This run uses the IHP SG13G2 PDK with a modified .lib file. The gates' delay, capacitance and power values were changed, so the results differ from those of the original IHP SG13G2. The other PDK files (.lef, .gds, wire RC) are unchanged.

`config.mk`:
```
export PLATFORM = ihp-sg13g2
export DESIGN_NAME = div_share_ctrl
export DESIGN_NICKNAME = d
export VERILOG_FILES = /design/src/rtl/div_pkg.sv /design/src/rtl/rr_arbiter.sv /design/src/rtl/div_share_ctrl.sv
export SDC_FILE = /design/constraint.sdc
export NUM_CORES = 1
export LEC_CHECK = 0
export BUFFER_PORTS_ARGS = -buffer_cell sg13g2_buf_2
export CAP_MARGIN = 30
export CORE_MARGIN = 22
export CORE_UTILIZATION = 42
export CTS_BUF_LIST = sg13g2_buf_8 sg13g2_buf_16
export CTS_CLUSTER_DIAMETER = 40
export CTS_CLUSTER_SIZE = 7
export DETAILED_ROUTE_END_ITERATION = 10
export HOLD_SLACK_MARGIN = 0.12
export LIB_FILES = /design/modified/sg13g2_stdcell_typ_1p20V_25C.lib
export PLACE_DENSITY = 0.8
export SLEW_MARGIN = 20
export SYNTH_ARGS = -nofsm -noshare
export SYNTH_HDL_FRONTEND = slang
export SYNTH_SLANG_ARGS = --single-unit
```
`constraint.sdc`:
```
create_clock -name clk -period 4 [get_ports clk]
set_clock_uncertainty 0.15 [all_clocks]
set_input_delay 0.6 -clock clk [delete_from_list [all_inputs] [get_ports clk]]
set_output_delay 0.6 -clock clk [all_outputs]
set_load 0.05 [all_outputs]
```
`src/rtl/div_pkg.sv`:
```
// Shared types and constants for the divider-sharing controller.
package div_pkg;

  typedef enum logic [2:0] {
    IDLE  = 3'd0,
    ARB   = 3'd1,
    START = 3'd2,
    WAIT  = 3'd3,
    RESP  = 3'd4
  } div_state_t;

  localparam int DEF_DIV_LATENCY = 5;

  // Divide-by-zero answer: all-ones quotient, remainder echoes the dividend.
  localparam logic [3:0] DZ_QUOT = 4'hF;
  localparam logic [3:0] DZ_DIVISOR = 4'h0;

endpackage

```
`src/rtl/rr_arbiter.sv`:
```
// Combinational round-robin pick: first set req bit at or after ptr, wrapping.
module rr_arbiter #(
  parameter int NUM_REQ = 4,
  parameter int ID_W    = 2
) (
  input  logic [NUM_REQ-1:0] req,
  input  logic [ID_W-1:0]    ptr,
  output logic [NUM_REQ-1:0] gnt,
  output logic [ID_W-1:0]    idx,
  output logic               any
);

  logic [ID_W-1:0] cand;

  always_comb begin
    gnt  = '0;
    idx  = '0;
    any  = 1'b0;
    cand = '0;
    for (int k = 0; k < NUM_REQ; k++) begin
      cand = ID_W'((int'(ptr) + k) % NUM_REQ);
      if (!any && req[cand]) begin
        any = 1'b1;
        idx = cand;
      end
    end
    if (any) gnt[idx] = 1'b1;
  end

endmodule

```
`src/rtl/div_share_ctrl.sv`:
```
// Shares one external divider among NUM_REQ requesters; one transaction in
// flight, round-robin grant, divide-by-zero answered locally.
module div_share_ctrl
  import div_pkg::*;
#(
  parameter int NUM_REQ     = 4,
  parameter int ID_W        = 2,
  parameter int DIV_LATENCY = DEF_DIV_LATENCY,
  parameter int CNT_W       = 3
) (
  input  logic                 clk,
  input  logic                 n_rst,
  input  logic [NUM_REQ-1:0]   req,
  input  logic [4*NUM_REQ-1:0] req_dividend,
  input  logic [4*NUM_REQ-1:0] req_divisor,
  output logic [NUM_REQ-1:0]   gnt,
  output logic                 rsp_valid,
  output logic [ID_W-1:0]      rsp_id,
  output logic [3:0]           rsp_quotient,
  output logic [4:0]           rsp_remainder,
  output logic                 rsp_dz,
  output logic                 busy,
  output logic                 div_start,
  output logic [3:0]           div_Q,
  output logic [3:0]           div_M,
  input  logic [3:0]           div_Q_product,
  input  logic [4:0]           div_R_product
);

  div_state_t state, state_nxt;

  logic [NUM_REQ-1:0][3:0] dvd_a, dvs_a;
  logic [NUM_REQ-1:0]      arb_gnt;
  logic [ID_W-1:0]         arb_idx, rr_ptr, cur_id;
  logic                    arb_any;
  logic [3:0]              arb_q, arb_m;
  logic [CNT_W-1:0]        cnt;

  assign dvd_a = req_dividend;
  assign dvs_a = req_divisor;
  assign arb_q = dvd_a[arb_idx];
  assign arb_m = dvs_a[arb_idx];

  rr_arbiter #(.NUM_REQ(NUM_REQ), .ID_W(ID_W)) u_arb (
    .req (req),
    .ptr (rr_ptr),
    .gnt (arb_gnt),
    .idx (arb_idx),
    .any (arb_any)
  );

  always_ff @(posedge clk or negedge n_rst) begin
    if (!n_rst) state <= IDLE;
    else        state <= state_nxt;
  end

  always_comb begin
    state_nxt = state;
    case (state)
      IDLE:  if (|req) state_nxt = ARB;
      ARB: begin
        if (!arb_any)                 state_nxt = IDLE;
        else if (arb_m == DZ_DIVISOR) state_nxt = RESP;
        else                          state_nxt = START;
      end
      START: state_nxt = WAIT;
      WAIT:  if (cnt == '0) state_nxt = RESP;
      RESP:  state_nxt = IDLE;
      default: state_nxt = IDLE;
    endcase
  end

  assign busy      = (state != IDLE);
  assign div_start = (state == START);
  assign rsp_valid = (state == RESP);

  // Response fields only change on entry to RESP so they hold between answers.
  always_ff @(posedge clk or negedge n_rst) begin
    if (!n_rst) begin
      gnt           <= '0;
      rr_ptr        <= '0;
      cur_id        <= '0;
      cnt           <= '0;
      div_Q         <= '0;
      div_M         <= '0;
      rsp_id        <= '0;
      rsp_quotient  <= '0;
      rsp_remainder <= '0;
      rsp_dz        <= 1'b0;
    end else begin
      case (state)
        ARB: if (arb_any) begin
          gnt    <= arb_gnt;
          cur_id <= arb_idx;
          div_Q  <= arb_q;
          div_M  <= arb_m;
          rr_ptr <= (arb_idx == ID_W'(NUM_REQ-1)) ? '0 : arb_idx + 1'b1;
          if (arb_m == DZ_DIVISOR) begin
            rsp_id        <= arb_idx;
            rsp_quotient  <= DZ_QUOT;
            rsp_remainder <= {1'b0, arb_q};
            rsp_dz        <= 1'b1;
          end
        end
        START: cnt <= CNT_W'(DIV_LATENCY-1);
        WAIT: begin
          if (cnt == '0) begin
            rsp_id        <= cur_id;
            rsp_quotient  <= div_Q_product;
            rsp_remainder <= div_R_product;
            rsp_dz        <= 1'b0;
          end else begin
            cnt <= cnt - 1'b1;
          end
        end
        RESP: gnt <= '0;
        default: ;
      endcase
    end
  end

endmodule

```
`ihp-sg13g2_excerpts/config.mk`:
```
# From ihp-sg13g2/config.mk (excerpt)
# The design's config.mk overrides what is set with ?=.
export DONT_USE_CELLS += \
sg13g2_lgcp_1 \
sg13g2_sighold \
sg13g2_slgcp_1 \
sg13g2_dfrbp_2
export CORE_MARGIN ?= 17.5
export PLACE_DENSITY ?= 0.65
export MIN_ROUTING_LAYER    ?= Metal2
export MAX_ROUTING_LAYER    ?= Metal5
```
`ihp-sg13g2_excerpts/tech.lef`:
```
# From ihp-sg13g2/lef/sg13g2_tech.lef (excerpt)
LAYER Metal1
  TYPE ROUTING ;
  DIRECTION HORIZONTAL ;
  PITCH 0.42 ;
  WIDTH 0.16 ;
END Metal1
LAYER Metal2
  TYPE ROUTING ;
  DIRECTION VERTICAL ;
  PITCH 0.48 ;
  WIDTH 0.20 ;
END Metal2
LAYER Metal3
  TYPE ROUTING ;
  DIRECTION HORIZONTAL ;
  PITCH 0.42 ;
  WIDTH 0.20 ;
END Metal3
LAYER Metal4
  TYPE ROUTING ;
  DIRECTION VERTICAL ;
  PITCH 0.48 ;
  WIDTH 0.20 ;
END Metal4
LAYER Metal5
  TYPE ROUTING ;
  DIRECTION HORIZONTAL ;
  PITCH 0.42 ;
  WIDTH 0.20 ;
END Metal5
# From ihp-sg13g2/lef/sg13g2_stdcell.lef (excerpt)
SITE CoreSite
  CLASS CORE ;
  SIZE 0.48 BY 3.78 ;
END CoreSite
```
`ihp-sg13g2_excerpts/setRC.tcl`:
```
# From ihp-sg13g2/setRC.tcl (excerpt)
# kohm/um and pF/um, for estimates until the routed wires are extracted.
set_layer_rc -layer Metal2 -resistance 2.53519E-03 -capacitance 1.69121E-04
set_layer_rc -layer Metal3 -resistance 1.54329E-03 -capacitance 1.82832E-04
set_layer_rc -layer Metal4 -resistance 6.31424E-04 -capacitance 1.66454E-04
set_layer_rc -layer Metal5 -resistance 6.84051E-04 -capacitance 8.57431E-05
set_wire_rc -signal -resistance 2.07259E-03 -capacitance 1.73072E-04
set_wire_rc -clock -resistance 2.48603E-03 -capacitance 1.44812E-04
```
`ihp-sg13g2_excerpts/modified/cells.lib`:
```
/* modified .lib: these are not the original PDK's values */
/* Excerpt of the modified library that the flow read. Cells: for some kinds of gate, the type with
   the most instances after synthesis (run 1). Some cells of the worst setup path after layout (run
   1) are included. Delay tables are given for some arcs of that path, cut to the rows and columns
   near its slews and loads. Where several tables fit an arc's edges, the slowest sets its delay;
   tables that set no delay on this path are left out. Further tables are examples, with their first
   few index points only. Everything else is left out. */
/* /design/modified/sg13g2_stdcell_typ_1p20V_25C.lib (modified) */
library (sg13g2_stdcell_typ_1p20V_25C) {
  delay_model : table_lookup;
  capacitive_load_unit (1,pf);
  leakage_power_unit : "1pW";
  time_unit : "1ns";
  voltage_unit : "1V";
  input_threshold_pct_fall : 50;
  input_threshold_pct_rise : 50;
  nom_voltage : 1.2;
  output_threshold_pct_fall : 50;
  output_threshold_pct_rise : 50;
  slew_lower_threshold_pct_fall : 20;
  slew_lower_threshold_pct_rise : 20;
  slew_upper_threshold_pct_fall : 80;
  slew_upper_threshold_pct_rise : 80;
  power_lut_template (POWER_7x7ds1) {
    variable_1 : input_transition_time;
    variable_2 : total_output_net_capacitance;
  }
  lu_table_template (TIMING_DELAY_7x7ds1) {
    variable_1 : input_net_transition;
    variable_2 : total_output_net_capacitance;
  }
  power_lut_template (passive_POWER_7x1ds1) {
    variable_1 : input_transition_time;
  }
  cell (sg13g2_a21oi_1) {
    area : 9.072;
    cell_leakage_power : 88.1473;
    pin (Y) {
      direction : "output";
      function : "!((A1*A2)+B1)";
      timing () {
        related_pin : "A1";
        timing_sense : negative_unate;
        timing_type : combinational;
        cell_fall (TIMING_DELAY_7x7ds1) {
          index_1 ("0.0186, 0.0966, 0.174");
          index_2 ("0.001, 0.0234, 0.039");
          values ( \
            "0.0501487, 0.170532, 0.251845", \
            "0.0871634, 0.223884, 0.305932", \
            "0.11032, 0.27081, 0.357421" \
          );
        }
      }
    }
    pin (A1) {
      direction : "input";
      capacitance : 0.00295364;
    }
    pin (A2) {
      direction : "input";
      capacitance : 0.0029885;
    }
    pin (B1) {
      direction : "input";
      capacitance : 0.00282072;
    }
  }
  cell (sg13g2_and2_1) {
    area : 9.072;
    cell_leakage_power : 89.4465;
    pin (X) {
      direction : "output";
      function : "(A*B)";
      timing () {
        related_pin : "A";
        timing_sense : positive_unate;
        timing_type : combinational;
        cell_rise (TIMING_DELAY_7x7ds1) {
          index_1 ("0.0186, 0.0966");
          index_2 ("0.001, 0.0234");
          values ( \
            "0.0609937, 0.124275", \
            "0.0906082, 0.154785" \
          );
        }
      }
    }
    pin (A) {
      direction : "input";
      capacitance : 0.00264426;
    }
    pin (B) {
      direction : "input";
      capacitance : 0.00263756;
    }
  }
  cell (sg13g2_buf_1) {
    area : 7.2576;
    cell_leakage_power : 108.111;
    pin (X) {
      direction : "output";
      function : "A";
    }
    pin (A) {
      direction : "input";
      capacitance : 0.00264817;
    }
  }
  cell (sg13g2_buf_2) {
    area : 9.072;
    pin (X) {
      direction : "output";
      function : "A";
      timing () {
        related_pin : "A";
        timing_sense : positive_unate;
        timing_type : combinational;
        cell_rise (TIMING_DELAY_7x7ds1) {
          index_1 ("0.0186, 0.0966");
          index_2 ("0.001, 0.0468");
          values ( \
            "0.0499008, 0.11232", \
            "0.0832225, 0.146603" \
          );
        }
      }
    }
    pin (A) {
      direction : "input";
      capacitance : 0.00306453;
    }
  }
  cell (sg13g2_dfrbpq_1) {
    area : 48.9888;
    cell_leakage_power : 362.466;
    pin (Q) {
      direction : "output";
      function : "IQ";
      timing () {
        related_pin : "CLK";
        timing_sense : non_unate;
        timing_type : rising_edge;
        cell_rise (TIMING_DELAY_7x7ds1) {
          index_1 ("0.0186, 0.0966, 0.174");
          index_2 ("0.001, 0.0234");
          values ( \
            "0.143807, 0.203832", \
            "0.178372, 0.238926", \
            "0.201988, 0.26243" \
          );
        }
      }
    }
    pin (CLK) {
      direction : "input";
      capacitance : 0.00382216;
      internal_power () {
        rise_power (passive_POWER_7x1ds1) {
          index_1 ("0.0186, 0.0966");
          values ( \
            "0.00695948, 0.00671611" \
          );
        }
      }
    }
    pin (D) {
      direction : "input";
      capacitance : 0.00195908;
    }
    pin (RESET_B) {
      direction : "input";
      capacitance : 0.00701959;
    }
    ff (IQ,IQN) {
      clear : "RESET_B'";
      clocked_on : "CLK";
      next_state : "D";
    }
  }
  cell (sg13g2_inv_1) {
    area : 5.4432;
    cell_leakage_power : 52.2927;
    pin (Y) {
      direction : "output";
      function : "!(A)";
      timing () {
        related_pin : "A";
        timing_sense : negative_unate;
        timing_type : combinational;
        cell_rise (TIMING_DELAY_7x7ds1) {
          index_1 ("0.0186, 0.0966, 0.174");
          index_2 ("0.001, 0.0234, 0.039");
          values ( \
            "0.0259115, 0.10697, 0.161453", \
            "0.0501901, 0.160498, 0.217151", \
            "0.0623187, 0.202898, 0.266159" \
          );
        }
      }
    }
    pin (A) {
      direction : "input";
      capacitance : 0.00324022;
    }
  }
  cell (sg13g2_mux2_1) {
    area : 18.144;
    cell_leakage_power : 315.314;
    pin (X) {
      direction : "output";
      function : "(!S*A0)+(S*A1)";
      internal_power () {
        related_pin : "S";
        rise_power (POWER_7x7ds1) {
          index_1 ("0.0186, 0.0966");
          index_2 ("0.001, 0.0234");
          values ( \
            "0.00789679, 0.00822791", \
            "0.00781732, 0.00813166" \
          );
        }
      }
    }
    pin (A0) {
      direction : "input";
      capacitance : 0.00261372;
    }
    pin (A1) {
      direction : "input";
      capacitance : 0.00271153;
    }
    pin (S) {
      direction : "input";
      capacitance : 0.00474729;
    }
  }
  cell (sg13g2_mux4_1) {
    area : 38.1024;
    pin (X) {
      direction : "output";
      function : "(A0*(!S0*!S1))+(A1*(S0*!S1))+(A2*(!S0*S1))+(A3*(S0*S1))";
      timing () {
        related_pin : "S1";
        timing_sense : negative_unate;
        timing_type : combinational;
        when : "(A1 * !A3 * S0)";
        cell_fall (TIMING_DELAY_7x7ds1) {
          index_1 ("0.0966, 0.174, 0.3294");
          index_2 ("0.001, 0.0234, 0.039");
          values ( \
            "0.201054, 0.313205, 0.36919", \
            "0.232437, 0.343411, 0.398909", \
            "0.274706, 0.385773, 0.441204" \
          );
        }
      }
    }
    pin (A0) {
      direction : "input";
      capacitance : 0.00261546;
    }
    pin (A1) {
      direction : "input";
      capacitance : 0.00259416;
    }
    pin (A2) {
      direction : "input";
      capacitance : 0.00261419;
    }
    pin (A3) {
      direction : "input";
      capacitance : 0.00267224;
    }
    pin (S0) {
      direction : "input";
      capacitance : 0.00775385;
    }
    pin (S1) {
      direction : "input";
      capacitance : 0.00471697;
    }
  }
  cell (sg13g2_nand2_1) {
    area : 7.2576;
    cell_leakage_power : 56.8719;
    pin (Y) {
      direction : "output";
      function : "!(A*B)";
      internal_power () {
        related_pin : "B";
        rise_power (POWER_7x7ds1) {
          index_1 ("0.0186, 0.0966, 0.174");
          index_2 ("0.001, 0.0234");
          values ( \
            "0.00128516, 0.00138236", \
            "0.00118465, 0.00129268", \
            "0.0012613, 0.00125205" \
          );
        }
      }
    }
    pin (A) {
      direction : "input";
      capacitance : 0.00274163;
    }
    pin (B) {
      direction : "input";
      capacitance : 0.00282921;
    }
  }
  cell (sg13g2_nand2_2) {
    area : 10.8864;
    pin (Y) {
      direction : "output";
      function : "!(A*B)";
      timing () {
        related_pin : "B";
        timing_sense : negative_unate;
        timing_type : combinational;
        cell_fall (TIMING_DELAY_7x7ds1) {
          index_1 ("0.174, 0.3294");
          index_2 ("0.001, 0.0468, 0.078");
          values ( \
            "0.0777989, 0.221873, 0.299152", \
            "0.0961815, 0.278851, 0.365406" \
          );
        }
      }
    }
    pin (A) {
      direction : "input";
      capacitance : 0.00531204;
    }
    pin (B) {
      direction : "input";
      capacitance : 0.00542747;
    }
  }
  cell (sg13g2_nor2_1) {
    area : 7.2576;
    cell_leakage_power : 69.6557;
    pin (Y) {
      direction : "output";
      function : "!(A+B)";
    }
    pin (A) {
      direction : "input";
      capacitance : 0.0040137;
    }
    pin (B) {
      direction : "input";
      capacitance : 0.00385316;
    }
  }
  cell (sg13g2_nor4_2) {
    area : 21.7728;
    pin (Y) {
      direction : "output";
      function : "!(A+B+C+D)";
      timing () {
        related_pin : "A";
        timing_sense : negative_unate;
        timing_type : combinational;
        cell_rise (TIMING_DELAY_7x7ds1) {
          index_1 ("0.0966, 0.174");
          index_2 ("0.001, 0.0468");
          values ( \
            "0.127094, 0.383272", \
            "0.142582, 0.401438" \
          );
        }
      }
    }
    pin (A) {
      direction : "input";
      capacitance : 0.00760172;
    }
    pin (B) {
      direction : "input";
      capacitance : 0.00754665;
    }
    pin (C) {
      direction : "input";
      capacitance : 0.00748712;
    }
    pin (D) {
      direction : "input";
      capacitance : 0.00730484;
    }
  }
  cell (sg13g2_o21ai_1) {
    area : 9.072;
    cell_leakage_power : 163.366;
    pin (Y) {
      direction : "output";
      function : "!((A1+A2)*B1)";
      timing () {
        related_pin : "A1";
        timing_sense : negative_unate;
        timing_type : combinational;
        cell_rise (TIMING_DELAY_7x7ds1) {
          index_1 ("0.0186, 0.0966");
          index_2 ("0.001, 0.0234");
          values ( \
            "0.0962518, 0.322023", \
            "0.137302, 0.368686" \
          );
        }
      }
    }
    pin (A1) {
      direction : "input";
      capacitance : 0.00394471;
    }
    pin (A2) {
      direction : "input";
      capacitance : 0.0039085;
    }
    pin (B1) {
      direction : "input";
      capacitance : 0.00375527;
    }
  }
  cell (sg13g2_or4_1) {
    area : 14.5152;
    cell_leakage_power : 86.8763;
    pin (X) {
      direction : "output";
      function : "(A+B+C+D)";
      timing () {
        related_pin : "A";
        timing_sense : positive_unate;
        timing_type : combinational;
        cell_rise (TIMING_DELAY_7x7ds1) {
          index_1 ("0.0186, 0.0966, 0.174");
          index_2 ("0.001, 0.0234");
          values ( \
            "0.0844375, 0.171489", \
            "0.138288, 0.225148", \
            "0.175499, 0.263902" \
          );
        }
      }
    }
    pin (A) {
      direction : "input";
      capacitance : 0.00310542;
    }
    pin (B) {
      direction : "input";
      capacitance : 0.00299658;
    }
    pin (C) {
      direction : "input";
      capacitance : 0.00295727;
    }
    pin (D) {
      direction : "input";
      capacitance : 0.00285875;
    }
  }
  cell (sg13g2_xnor2_1) {
    area : 14.5152;
    cell_leakage_power : 253.197;
    pin (Y) {
      direction : "output";
      function : "!(A^B)";
      timing () {
        related_pin : "A";
        timing_sense : non_unate;
        timing_type : combinational;
        cell_rise (TIMING_DELAY_7x7ds1) {
          index_1 ("0.0186, 0.0966");
          index_2 ("0.001, 0.0234");
          values ( \
            "0.0522203, 0.178958", \
            "0.0786603, 0.20984" \
          );
        }
      }
    }
    pin (A) {
      direction : "input";
      capacitance : 0.00758942;
    }
    pin (B) {
      direction : "input";
      capacitance : 0.00686922;
    }
  }
}
```
The following results are with the modified .lib, not the original.
* Word-level counts from Yosys, hierarchy flattened
Cells that the tools add are included.
Storage, ports and cells: word-level logic and storage cells 100, bits in latches 0, input bits 47, memories 0, register bits after elaboration 34, output and inout port bits 27, RAM bits 0, memory bits (read-only) 0
Cells by class: multipliers 0, multiplexer cells 48, equal/unequal tests 10, bitwise gates (word level) 0, shift-type cells 0, order comparisons 6, reductions and logical operators 20, divide/modulo/power cells 0, $add $sub $neg 5
Operators by type and width (number):
- two-way mux 4 bit | 6
- binary-select mux 4 bit (select 2 bit) | 2
- two-way mux 2 bit | 8
- case mux 4 bit (2 select lines) | 2
- less-than comparator 2 x 3 -> 1 bit (second input constant) | 5
- two-way mux 3 bit | 5
- two-way mux 5 bit | 3
- two-way mux 1 bit | 12
- case mux 3 bit (4 select lines) | 1
- inequality test 2 bit (second input constant) | 5
- case mux 5 bit (2 select lines) | 1
- binary-select mux 1 bit (select 2 bit) | 4
- AND reduction 2 bit | 4
- == test 3 x 2 -> 1 bit (second input constant) | 2
- logical NOT 3 bit | 2
- case mux 3 bit (2 select lines) | 1
- nonzero test 2 bit | 3
- adder 2 x 1 -> 2 bit (second input constant) | 2
- adder 2 bit (second input constant) | 2
- logical AND 1 bit | 4
- logical NOT 4 bit | 1
- case mux 2 bit (2 select lines) | 1
- AND reduction 4 bit | 1
- OR reduction 4 bit | 1
- 9 further kinds | 11

* Depth between registers and ports, before layout
Gate-level depths: netlist (run 1).
word-level depth 18, depth in mapped cells 9, mapped depth without buffers 7

* Modules after synthesis
A second synthesis (run 1) with hierarchy kept.
Unflattened totals: cells, all modules 177, area, all modules 3447.3 µm²
Modules (own cells, without submodules):
- div_share_ctrl | area an instance 3133.4 µm², instances 1, cells each 145, sequential area each 1665.6 µm²
- rr_arbiter | area an instance 313.9 µm², instances 1, cells each 32, sequential area each 0.0 µm²

* Worst setup path after synthesis (run 1)
Ideal clock, no wire load.
path kind input to register, start in req[3], end reg rsp_dz, library setup time 137 ps, slack 1733 ps, data required time 3713 ps, arrival 1980 ps, buffers on the path 1, cell stages on the path 7, cells stage by stage a21oi_1 > a221oi_1 > buf_1 > mux4_1 > nor4_2 > nand2_2 > a221oi_1
On the way: word-level cells in the longest chain between the ends 17
Ends and longest elaborated chain:
- from (decl) | line div_share_ctrl.sv:13 | input logic [NUM_REQ-1:0] req,
- binary-select mux 1 bit (select 2 bit) | line rr_arbiter.sv:22 | if (!any && req[cand]) begin
- two-way mux 1 bit (implied by the code) | line rr_arbiter.sv:22
- two-way mux 1 bit | line rr_arbiter.sv:22
- logical NOT 1 bit | line rr_arbiter.sv:22
- logical AND 1 bit | line rr_arbiter.sv:22
- two-way mux 1 bit | line rr_arbiter.sv:22
- logical NOT 1 bit | line rr_arbiter.sv:22
- logical AND 1 bit | line rr_arbiter.sv:22
- two-way mux 1 bit | line rr_arbiter.sv:22
- logical NOT 1 bit | line rr_arbiter.sv:22
- logical AND 1 bit | line rr_arbiter.sv:22
- two-way mux 2 bit | line rr_arbiter.sv:22
- binary-select mux 4 bit (select 2 bit) | line div_share_ctrl.sv:42 | assign arb_m = dvs_a[arb_idx];
- two-way mux 4 bit (implied by the code) | line div_share_ctrl.sv:42
- logical NOT 4 bit | line div_share_ctrl.sv:98 | if (arb_m == DZ_DIVISOR) begin
- inequality test 2 bit (no line)
- AND reduction 4 bit (no line) (*)
- to (signal assigned) | line div_share_ctrl.sv:89 | rsp_dz <= 1'b0;
- to (signal assigned) | line div_share_ctrl.sv:102 | rsp_dz <= 1'b1;
- to (signal assigned) | line div_share_ctrl.sv:111 | rsp_dz <= 1'b0;
- to (decl) | line div_share_ctrl.sv:21 | output logic rsp_dz,
Mark *: on every way between the ends. The rest lies on a longest branch, timed or not. The select of a mux whose other input is x is not followed. A chain may end at the register's enable or synchronous reset.

* Final worst setup path (run 1)
Same ends and word-level chain as after synthesis.

* Use of the excerpt's cells after synthesis (run 1)
Instances and area:
- dfrbpq_1 | number 34, area of all instances 1665.6 µm²
- nand2_1 | number 21, area of all instances 152.4 µm²
- mux2_1 | number 16, area of all instances 290.3 µm²
- nor2_1 | number 15, area of all instances 108.9 µm²
- o21ai_1 | number 14, area of all instances 127.0 µm²
- buf_1 | number 12, area of all instances 87.1 µm²
- a21oi_1 | number 10, area of all instances 90.7 µm²
- mux4_1 | number 8, area of all instances 304.8 µm²
- inv_1 | number 6, area of all instances 32.7 µm²
- and2_1 | number 2, area of all instances 18.1 µm²
- nor4_2 | number 1, area of all instances 21.8 µm²
- or4_1 | number 1, area of all instances 14.5 µm²
- xnor2_1 | number 1, area of all instances 14.5 µm²
- nand2_2 | number 1, area of all instances 10.9 µm²
- types not in the excerpt (11) | number 51, area of all instances 529.6 µm²
- total | number 193, area of all instances 3468.9 µm²

* Worst setup path after layout (run 1), arc by arc
Loads are pin plus wire capacitance. Wire resistance can move a delay away from a plain table lookup.
Start of the path: path kind input to register, input arrival 0.6000 ns
Arcs:
- buf_2 | pins A -> X, transitions rise -> rise, wire delay to the input 0.0000 ns, input slew 0.0001 ns, load 0.0150 pF, cell delay 0.0609 ns
- a21oi_1 | pins A1 -> Y, transitions rise -> fall, wire delay to the input 0.0001 ns, input slew 0.0357 ns, load 0.0035 pF, cell delay 0.0719 ns
- a221oi_1 | pins A2 -> Y, transitions fall -> rise, wire delay to the input 0.0000 ns, input slew 0.0640 ns, load 0.0152 pF, cell delay 0.3338 ns
- buf_1 | pins A -> X, transitions rise -> rise, wire delay to the input 0.0001 ns, input slew 0.3147 ns, load 0.0507 pF, cell delay 0.2447 ns
- mux4_1 | pins S1 -> X, transitions rise -> fall, wire delay to the input 0.0007 ns, input slew 0.1886 ns, load 0.0158 pF, cell delay 0.3098 ns
- nor4_2 | pins A -> Y, transitions fall -> rise, wire delay to the input 0.0001 ns, input slew 0.1169 ns, load 0.0336 pF, cell delay 0.3134 ns
- nand2_2 | pins B -> Y, transitions rise -> fall, wire delay to the input 0.0007 ns, input slew 0.3083 ns, load 0.0282 pF, cell delay 0.1989 ns
- a221oi_1 | pins B1 -> Y, transitions fall -> rise, wire delay to the input 0.0003 ns, input slew 0.1445 ns, load 0.0049 pF, cell delay 0.2163 ns
At the end point: arrival 2.3520 ns, data required time 3.8577 ns, slack 1.5057 ns

The following results are with the modified .lib, not the original.
==> metrics.cfg, run 1 <==
[logic_synthesis]
synth_cells = 193
syn-num-nets = 240
post_synthesis_cell_type_count = 25
yosys_register_bits = 34
synth_seq_area_share = 0.480
post_synth_main_area_contributors = sg13g2_dfrbpq_1 (48%), sg13g2_mux4_1 (8.8%), sg13g2_mux2_1 (8.4%)
post-synth-top-area-cell = sg13g2_dfrbpq_1
synthesis.area_per_instance_um2 = 18.0
yosysWarnings = 1
synth_top_cell_area_share = 0.480
synth_area_um2 = 3470

[finish]
fillCellCount = 439
nNetsFinal = 328
antenna-diode-count = 0
drive_gt1_frac = 0.298
area.growth.synth_to_final_pct = 27.0

[drt]
num_vias = 1748
detailedRoute.firstPassIterationCount = 4
metal2_length_um = 3840
final_antenna_net_count = 0
route.detailed.drc = 0
drtIter0Drc = 88
route.metal3.wl_um = 3830
dr_wl_metal4_um = 196
detail_route.vias_per_cell = 6.13
totalWireLength_um = 7870
post_drt_wl_per_cell_um = 27.6

[timing]
drv_fanout = 0
finalWorstPathRequiredPeriod_ns = 2.49
timing.final.hold_violations = 0
final_setup_viols = 0
fin_ws_ns = 1.51
clock.fmax_mhz = 401
timing_max_transition_violations_final = 0
slew_margin_rel = 0.874
timing_worst_slew_pin_value_ns = 0.315
setup_repair_after_global_routing_missed_its_margin = no
setup_tns_ns = 0
fin_crit_sh = 0.624

[clock_network]
postCtsHoldBufs = 0
clock_tree_from_tritoncts = built
insertion_delay_ns = 0.15
worst_setup_hold_path_clk_slew_ns = 0.02
clkSinkCount = 34
ctsResizeCount = 0
clockRootBuffer = sg13g2_buf_8
clockBufferDepth = 2
tritoncts.num_buffers = 9
postCtsSetupRepairBufs = 0
h_tree_depth = 3

[setup_path]
cp-end-kind = flop
worstPathRequired_ns = 3.86
criticalPathCategory = in -> reg
worstPathMaxFanout = 8
arrival_ns = 2.35
crit_path_start_kind = primary input

[outcome]
run_status = completed

[global_route]
grt_first_pass_wirelength_um = 11600
antenna_found_initial = 0
first_global_vias = 1803
gr-total-overflow = 0
globalRouteTotalUtil = 0.0597
grt_max_degree = 9

[placement]
place.detailed.hpwl_um = 6570
globalplace.congestion = 0.591
port-buffer-count = 73
dp_slack_ns = 1.33

[power]
pwr_density_cell_nw_per_um2 = 370
vdd_drop_max_mv = 2.21
power_leakage_nw = 271

[floorplan]
start_util = 0.440
die_h_um = 135
floorplan.tapcells = 0
die-width_um = 135
floorplan.rows = 23
fp.dieArea_um2 = 18200
floorplan.io_pins = 74
core_region_area_um2 = 7890

[run]
cap_viol_max_count = 0

[min_path]
min-delay-path-class = reg -> reg

[cell usage in the layout, fill, tap and decap left out]
| master | instances |
|---|---|
| sg13g2_nand3b_1 | 5 |
| sg13g2_and3_1 | 1 |
| sg13g2_nor3_1 | 2 |
| sg13g2_o21ai_1 | 14 |
| sg13g2_xnor2_1 | 1 |
| sg13g2_mux2_1 | 16 |
| sg13g2_mux4_1 | 8 |
| sg13g2_and2_1 | 2 |
| sg13g2_nor2_1 | 15 |
| sg13g2_or4_1 | 1 |
| sg13g2_a21oi_1 | 10 |
| sg13g2_dfrbpq_1 | 34 |
| sg13g2_nand2b_1 | 9 |
| sg13g2_buf_2 | 73 |
| sg13g2_nand4_1 | 4 |
| sg13g2_or2_1 | 1 |
| sg13g2_nand2_1 | 21 |
| sg13g2_a221oi_1 | 5 |
| sg13g2_nor4_2 | 1 |
| sg13g2_buf_8 | 9 |
| sg13g2_inv_1 | 12 |
| sg13g2_nand2_2 | 1 |
| sg13g2_nand3_1 | 10 |
| sg13g2_nor2b_1 | 8 |
| sg13g2_nor2_2 | 1 |
| sg13g2_a22oi_1 | 5 |
| sg13g2_buf_1 | 16 |
[layout make-up]
type | instances | area, um^2 | area share
clock inverters | 6 | 32.7 | 0.00741
flip-flops and latches | 34 | 1670 | 0.378
clock buffers | 9 | 212 | 0.0482
inverters | 6 | 32.7 | 0.00741
repair buffers | 89 | 778 | 0.177
multi-input cells | 141 | 1680 | 0.382
[per-stage QoR]
step | hold slack, ns | power [W] | utilization | cell area [um^2] | instances
floorplan | 0.131 | 0.00111 | - | 3470 | 193
finish | 0.165 | 0.00163 | 0.559 | 4410 | 285
global route | 0.184 | 0.00172 | 0.559 | 4410 | 285
global placement | 0.153 | 0.00132 | 0.527 | 4160 | 270
detailed placement | 0.160 | 0.00134 | 0.527 | 4160 | 270
CTS | 0.169 | 0.00164 | 0.559 | 4410 | 285
[worst paths after layout]
kind	slack, ns	start	endpoint	cells past startpoint
worst max-delay path	1.51	req[3]	rsp_dz	8
worst min-delay path	0.16	gnt[2]	gnt[2]	2
worst min register to register	0.16	gnt[2]	gnt[2]	2
worst max register to register	1.68	rr_ptr[0]	rsp_dz	8
max in group asynchronous	2.69	n_rst	cnt[0]	3
min in group asynchronous	0.50	n_rst	div_M[3]	1
[Yosys cell counts]
cell type        instances
sg13g2_nor4_2            1
sg13g2_and3_1            1
sg13g2_o21ai_1          14
sg13g2_nor2_1           15
sg13g2_nand4_1           4
sg13g2_nand2b_1          9
sg13g2_or2_1             1
sg13g2_nor2_2            1
sg13g2_buf_1            12
sg13g2_xnor2_1           1
sg13g2_mux2_1           16
sg13g2_a221oi_1          5
sg13g2_a21oi_1          10
sg13g2_or4_1             1
sg13g2_nor3_1            2
sg13g2_nand3b_1          5
sg13g2_mux4_1            8
sg13g2_nand3_1          10
sg13g2_dfrbpq_1         34
sg13g2_and2_1            2
sg13g2_nor2b_1           8
sg13g2_inv_1             6
sg13g2_nand2_1          21
sg13g2_a22oi_1           5
sg13g2_nand2_2           1
[power by group]
group / internal (W) / total, W / switching, W
logic: 0.000317 / 0.000824 / 0.000507
clock network: 0.000185 / 0.000297 / 0.000112
registers: 0.000435 / 0.000509 / 0.0000741
[worst max-delay path, cell delays in order]
cell and delay (ns):
sg13g2_buf_2 0.06, sg13g2_a21oi_1 0.07, sg13g2_a221oi_1 0.33, sg13g2_buf_1 0.24, sg13g2_mux4_1 0.31, sg13g2_nor4_2 0.31
sg13g2_nand2_2 0.20, sg13g2_a221oi_1 0.22
[sequential cells by signal, indices dropped and copies added (netlist names)]
register / flops
cur_id: 2
rr_ptr: 2
cnt: 3
rsp_remainder: 5
rsp_id: 2
rsp_dz: 1
state: 3
gnt: 4
div_M: 4
rsp_quotient: 4
div_Q: 4
[metal layers]
layer,vias to the layer above,share of wire,GRT usage
Metal1,914,-,-
Metal2,791,0.49,0.135
Metal3,43,0.49,0.106
Metal4,0,0.025,0.00211
Metal5,-,0,0
[cell families (layout without fill, tap and decap cells)]
kind of cell	Yosys count	count (layout)	synth area share
compound gates	34	34	0.0993
flops	34	34	0.480
mux	24	24	0.172
buf+inv	18	110	0.0345
simple gates	82	82	0.210
xor+xnor	1	1	0.00418
(Power assumes the default switching activity.)
==> inputs of run 2 (changes only) <==
- ABC_AREA: default -> 1
- PLACE_DENSITY: 0.8 -> 0.81
- clock period: 4 -> 2.2 ns (I/O delays scaled with it)
The following results are with the modified .lib, not the original.
==> run 2 against run 1 <==
  * Critical path depth is 8 higher
  * Global-route usage up 0.35 points
  * Cell area grew 14%
  * Non-clock buffer count up 19
  * Die area up 7.9%
  * Critical path type is now reg -> reg
  * Highest routed layer is now Metal5
==> metrics.cfg, run 2 <==
[finish]
drive_gt1_frac = 0.362  ; was 0.298
largest_reg_flops = 5  ; unchanged
fillCellCount = 529  ; was 439
antenna-diode-count = 0  ; unchanged
final_cells = 395  ; was 285
area.growth.synth_to_final_pct = 29.3  ; was 27.0%
nNetsFinal = 438  ; was 328
multi_input_comb_area_um2 = 1960  ; was 1680 um^2
mostFrequentLayoutCells = sg13g2_buf_2 (78), sg13g2_nand2_1 (53), sg13g2_nand2_2 (34), sg13g2_inv_1 (33), sg13g2_dfrbpq_1 (33)  ; was sg13g2_buf_2 (73), sg13g2_dfrbpq_1 (34), sg13g2_nand2_1 (21), sg13g2_mux2_1 (16), sg13g2_buf_1 (16)
final_common_cell = sg13g2_buf_2  ; unchanged
footprint_of_the_flip_flops_and_latches_um2 = 1670  ; about the same
regMostFlops = rsp_remainder  ; unchanged
final_core_occ = 0.553  ; was 0.559
design_area_um2 = 5020  ; was 4410 um^2

[setup_path]
arrival_ns = 2.01  ; was 2.35 ns
critical-path-slowest-cell = sg13g2_dfrbpq_2  ; was sg13g2_a221oi_1
cp-end-kind = flop  ; unchanged
criticalPathCategory = reg -> reg  ; was in -> reg
crit_path_start_kind = flop  ; was primary input
worstPathRequired_ns = 2.10  ; was 3.86 ns
worstPathMaxFanout = 6  ; was 8
capture_point_of_the_worst_reg_to_reg_path = rsp_remainder[1]  ; was rsp_dz
timing.critical_path.slowest_cell_delay_ns = 0.26  ; was 0.33 ns
rrSetupSlack_ns = 0.08  ; was 1.68 ns
path_common_cell = sg13g2_nand2_1  ; was sg13g2_a221oi_1
regToRegStartpoint = rr_ptr[0]  ; unchanged
ff2ff_path_depth = 16  ; was 8
critical_path.cell_chain = buf_8 > xor2_1 > buf_1 > nor2_1 > nor2_1 > nand2_1 > nand3_1 > nand2_2 > buf_1 > nor2_1 > a22oi_1 > nand2_1 > nand2_1 > nand2_1 > nand3_1 > nand2_2  ; was buf_2 > a21oi_1 > a221oi_1 > buf_1 > mux4_1 > nor4_2 > nand2_2 > a221oi_1

[timing]
fin_crit_sh = 0.962
timing_worst_slew_pin_value_ns = 0.301  ; was 0.315 ns
setup_repair_after_global_routing_missed_its_margin = yes  ; was no
final_setup_viols = 0  ; unchanged
fin_ws_ns = 0.0836  ; was 1.51 ns
finalWorstPathRequiredPeriod_ns = 2.12
drv_fanout = 0  ; unchanged
timing.final.hold_violations = 0  ; unchanged
slew_margin_rel = 0.880  ; was 0.874
clock.fmax_mhz = 473
timing_max_transition_violations_final = 0  ; unchanged

[logic_synthesis]
synth_top_cell_area_share = 0.430  ; was 0.480
syn-num-nets = 328  ; was 240
synth_area_um2 = 3880  ; was 3470 um^2
synth_top_cells_by_count = sg13g2_nand2_1 (56), sg13g2_dfrbpq_1 (34), sg13g2_nand2_2 (31), sg13g2_nor2_1 (31), sg13g2_inv_1 (27)  ; was sg13g2_dfrbpq_1 (34), sg13g2_nand2_1 (21), sg13g2_mux2_1 (16)
yosysWarnings = 1  ; unchanged
synthesis.area_per_instance_um2 = 13.8  ; was 18.0 um^2
yosys_register_bits = 34  ; unchanged
post_synth_main_area_contributors = sg13g2_dfrbpq_1 (43%), sg13g2_nand2_1 (10%), sg13g2_nand2_2 (8.7%)  ; was sg13g2_dfrbpq_1 (48%), sg13g2_mux4_1 (8.8%), sg13g2_mux2_1 (8.4%)
synth.most_common_cell = sg13g2_nand2_1  ; was sg13g2_dfrbpq_1
synth_cells = 281  ; was 193
post-synth-top-area-cell = sg13g2_dfrbpq_1  ; unchanged
post_synthesis_cell_type_count = 26  ; was 25
dominantRegCellSynth = sg13g2_dfrbpq_1  ; unchanged
synth_seq_area_share = 0.430  ; was 0.480

[drt]
route.detailed.drc = 0  ; unchanged
post_drt_wl_per_cell_um = 23.2  ; was 27.6 um
detailedRoute.firstPassIterationCount = 4  ; unchanged
num_vias = 2124  ; was 1748
detail_route.vias_per_cell = 5.38  ; was 6.13
totalWireLength_um = 9160  ; was 7870 um
drtIter0Drc = 90  ; was 88
final_antenna_net_count = 0  ; unchanged

[power]
power_leakage_nw = 308  ; was 271 nW
finalPower_w = 0.00378  ; was 0.00163 W
vdd_drop_max_mv = 8.44  ; was 2.21 mV
pwr_density_cell_nw_per_um2 = 753  ; was 370 nW/um^2

[floorplan]
core_region_area_um2 = 9070  ; was 7890 um^2
floorplan.io_pins = 74  ; unchanged
floorplan.rows = 25  ; was 23
start_util = 0.427  ; was 0.440
floorplan.tapcells = 0  ; unchanged
die_h_um = 140  ; was 135 um
die-width_um = 140  ; was 135 um
fp.dieArea_um2 = 19600  ; was 18200 um^2

[global_route]
first_global_vias = 2118  ; was 1803
gr-total-overflow = 0  ; unchanged
grt_first_pass_wirelength_um = 13700  ; was 11600 um
grt_max_degree = 9  ; unchanged
globalRouteTotalUtil = 0.0632  ; was 0.0597
antenna_found_initial = 0  ; unchanged

[clock_network]
worst_setup_hold_path_clk_slew_ns = 0.03  ; was 0.02 ns
insertion_delay_ns = 0.16  ; was 0.15 ns
postCtsHoldBufs = 0  ; unchanged
clockRootBuffer = sg13g2_buf_8  ; unchanged
clockBufferDepth = 2  ; unchanged
tritoncts.num_buffers = 9  ; unchanged
clkSinkCount = 34  ; unchanged
clock_tree_from_tritoncts = built  ; unchanged
h_tree_depth = 3  ; unchanged

[placement]
globalplace.congestion = 0.550  ; was 0.591
place.detailed.hpwl_um = 7230  ; was 6570 um
place_area_um2 = 4550  ; was 4160 um^2
dp_slack_ns = -0.0547  ; was 1.33 ns
port-buffer-count = 73  ; unchanged
placedCellCount = 362  ; was 270

[min_path]
worstHoldEndpoint = rsp_remainder[3]  ; was gnt[2]
number_of_cells_on_the_worst_hold_path = 2  ; unchanged
min-delay-path-class = reg -> reg  ; unchanged
hold_path_startpoint = rsp_remainder[3]  ; was gnt[2]

[outcome]
run_status = completed  ; unchanged

[run]
cap_viol_max_count = 0  ; unchanged

## run 2: changes by cell type after synthesis, sizes merged, moves of 7 or more
cell and change:
inv +22, nand2 +65, nor3 +11, mux4 -8, nand3 +7, o21ai -8
nor2 +25, mux2 -8
## run 2: worst max-delay path: cells and delay by family (launching register included)
family	cells	cell delay, ns
AO/OA/AOI/OAI	1	0.18
AND/OR/NAND/NOR	11	0.98
flip-flops	1	0.26
buffers and inverters	3	0.32
XOR/XNOR	1	0.13
## run 2: worst max-delay path by stage
stage | from | endpoint | slack, ns | cells past startpoint
after floorplan | rr_ptr[0] | rsp_dz | 0.38 | 19
after global placement | rr_ptr[0] | rsp_remainder[1] | 0.05 | 18
after detailed placement | rr_ptr[0] | rsp_quotient[1] | -0.05 | 19
after CTS | rr_ptr[0] | rsp_id[0] | 0.02 | 19
after global routing | rr_ptr[0] | rsp_remainder[1] | -0.07 | 16
final | rr_ptr[0] | rsp_remainder[1] | 0.08 | 16
## run 2: power by group
| part | internal [W] | switching [W] |
|---|---|---|
| sequential | 0.000795 | 0.000128 |
| clock | 0.000337 | 0.000216 |
| combinational | 0.000809 | 0.00149 |
## run 2: metal layers
| layer | part of all wire | global-route usage | wire (um) | vias up |
|---|---|---|---|---|
| Metal4 | 0.018 | 0.00216 | 169 | 2 |
| Metal3 | 0.41 | 0.0916 | 3740 | 33 |
| Metal1 | - | - | - | 1138 |
| Metal5 | 0.00065 | 0 | 6 | - |
| Metal2 | 0.57 | 0.170 | 5240 | 951 |
## run 2: kinds of logic (layout without fill, tap and decap cells)
logic type	count (synthesis)	count (layout)	share of synthesized area
XOR/XNOR	2	2	0.00749
AND/OR/NAND/NOR	182	182	0.409
flip-flops	34	34	0.430
buffers and inverters	37	151	0.0721
multiplexers	8	8	0.0374
AO/OA/AOI/OAI	18	18	0.0444
## run 2: repair_timing
action / CTS / global route
endpoints found under the setup margin: 13 / 13
pin swaps: 0 / 14
setup buffers: 0 / 18
gates cloned: 0 / 0
gates resized for setup: 1 / 18
## run 2: final cells by class
| cell class | instances | area share |
|---|---|---|
| Clock buffer | 9 | 0.0423 |
| Inverter | 28 | 0.0329 |
| Timing Repair Buffer | 108 | 0.195 |
| Multi-Input combinational cell | 210 | 0.390 |
| Clock inverter | 6 | 0.00651 |
| Sequential cell | 34 | 0.332 |
## run 2: per-stage QoR
step / TNS [ns] / hold slack [ns]
6_report: 0 / 0.125
5_1_grt: -0.491 / 0.140
4_1_cts: 0 / 0.129
3_5_place_dp: -0.467 / 0.121
3_3_place_gp: 0 / 0.121
2_1_floorplan: 0 / 0.128
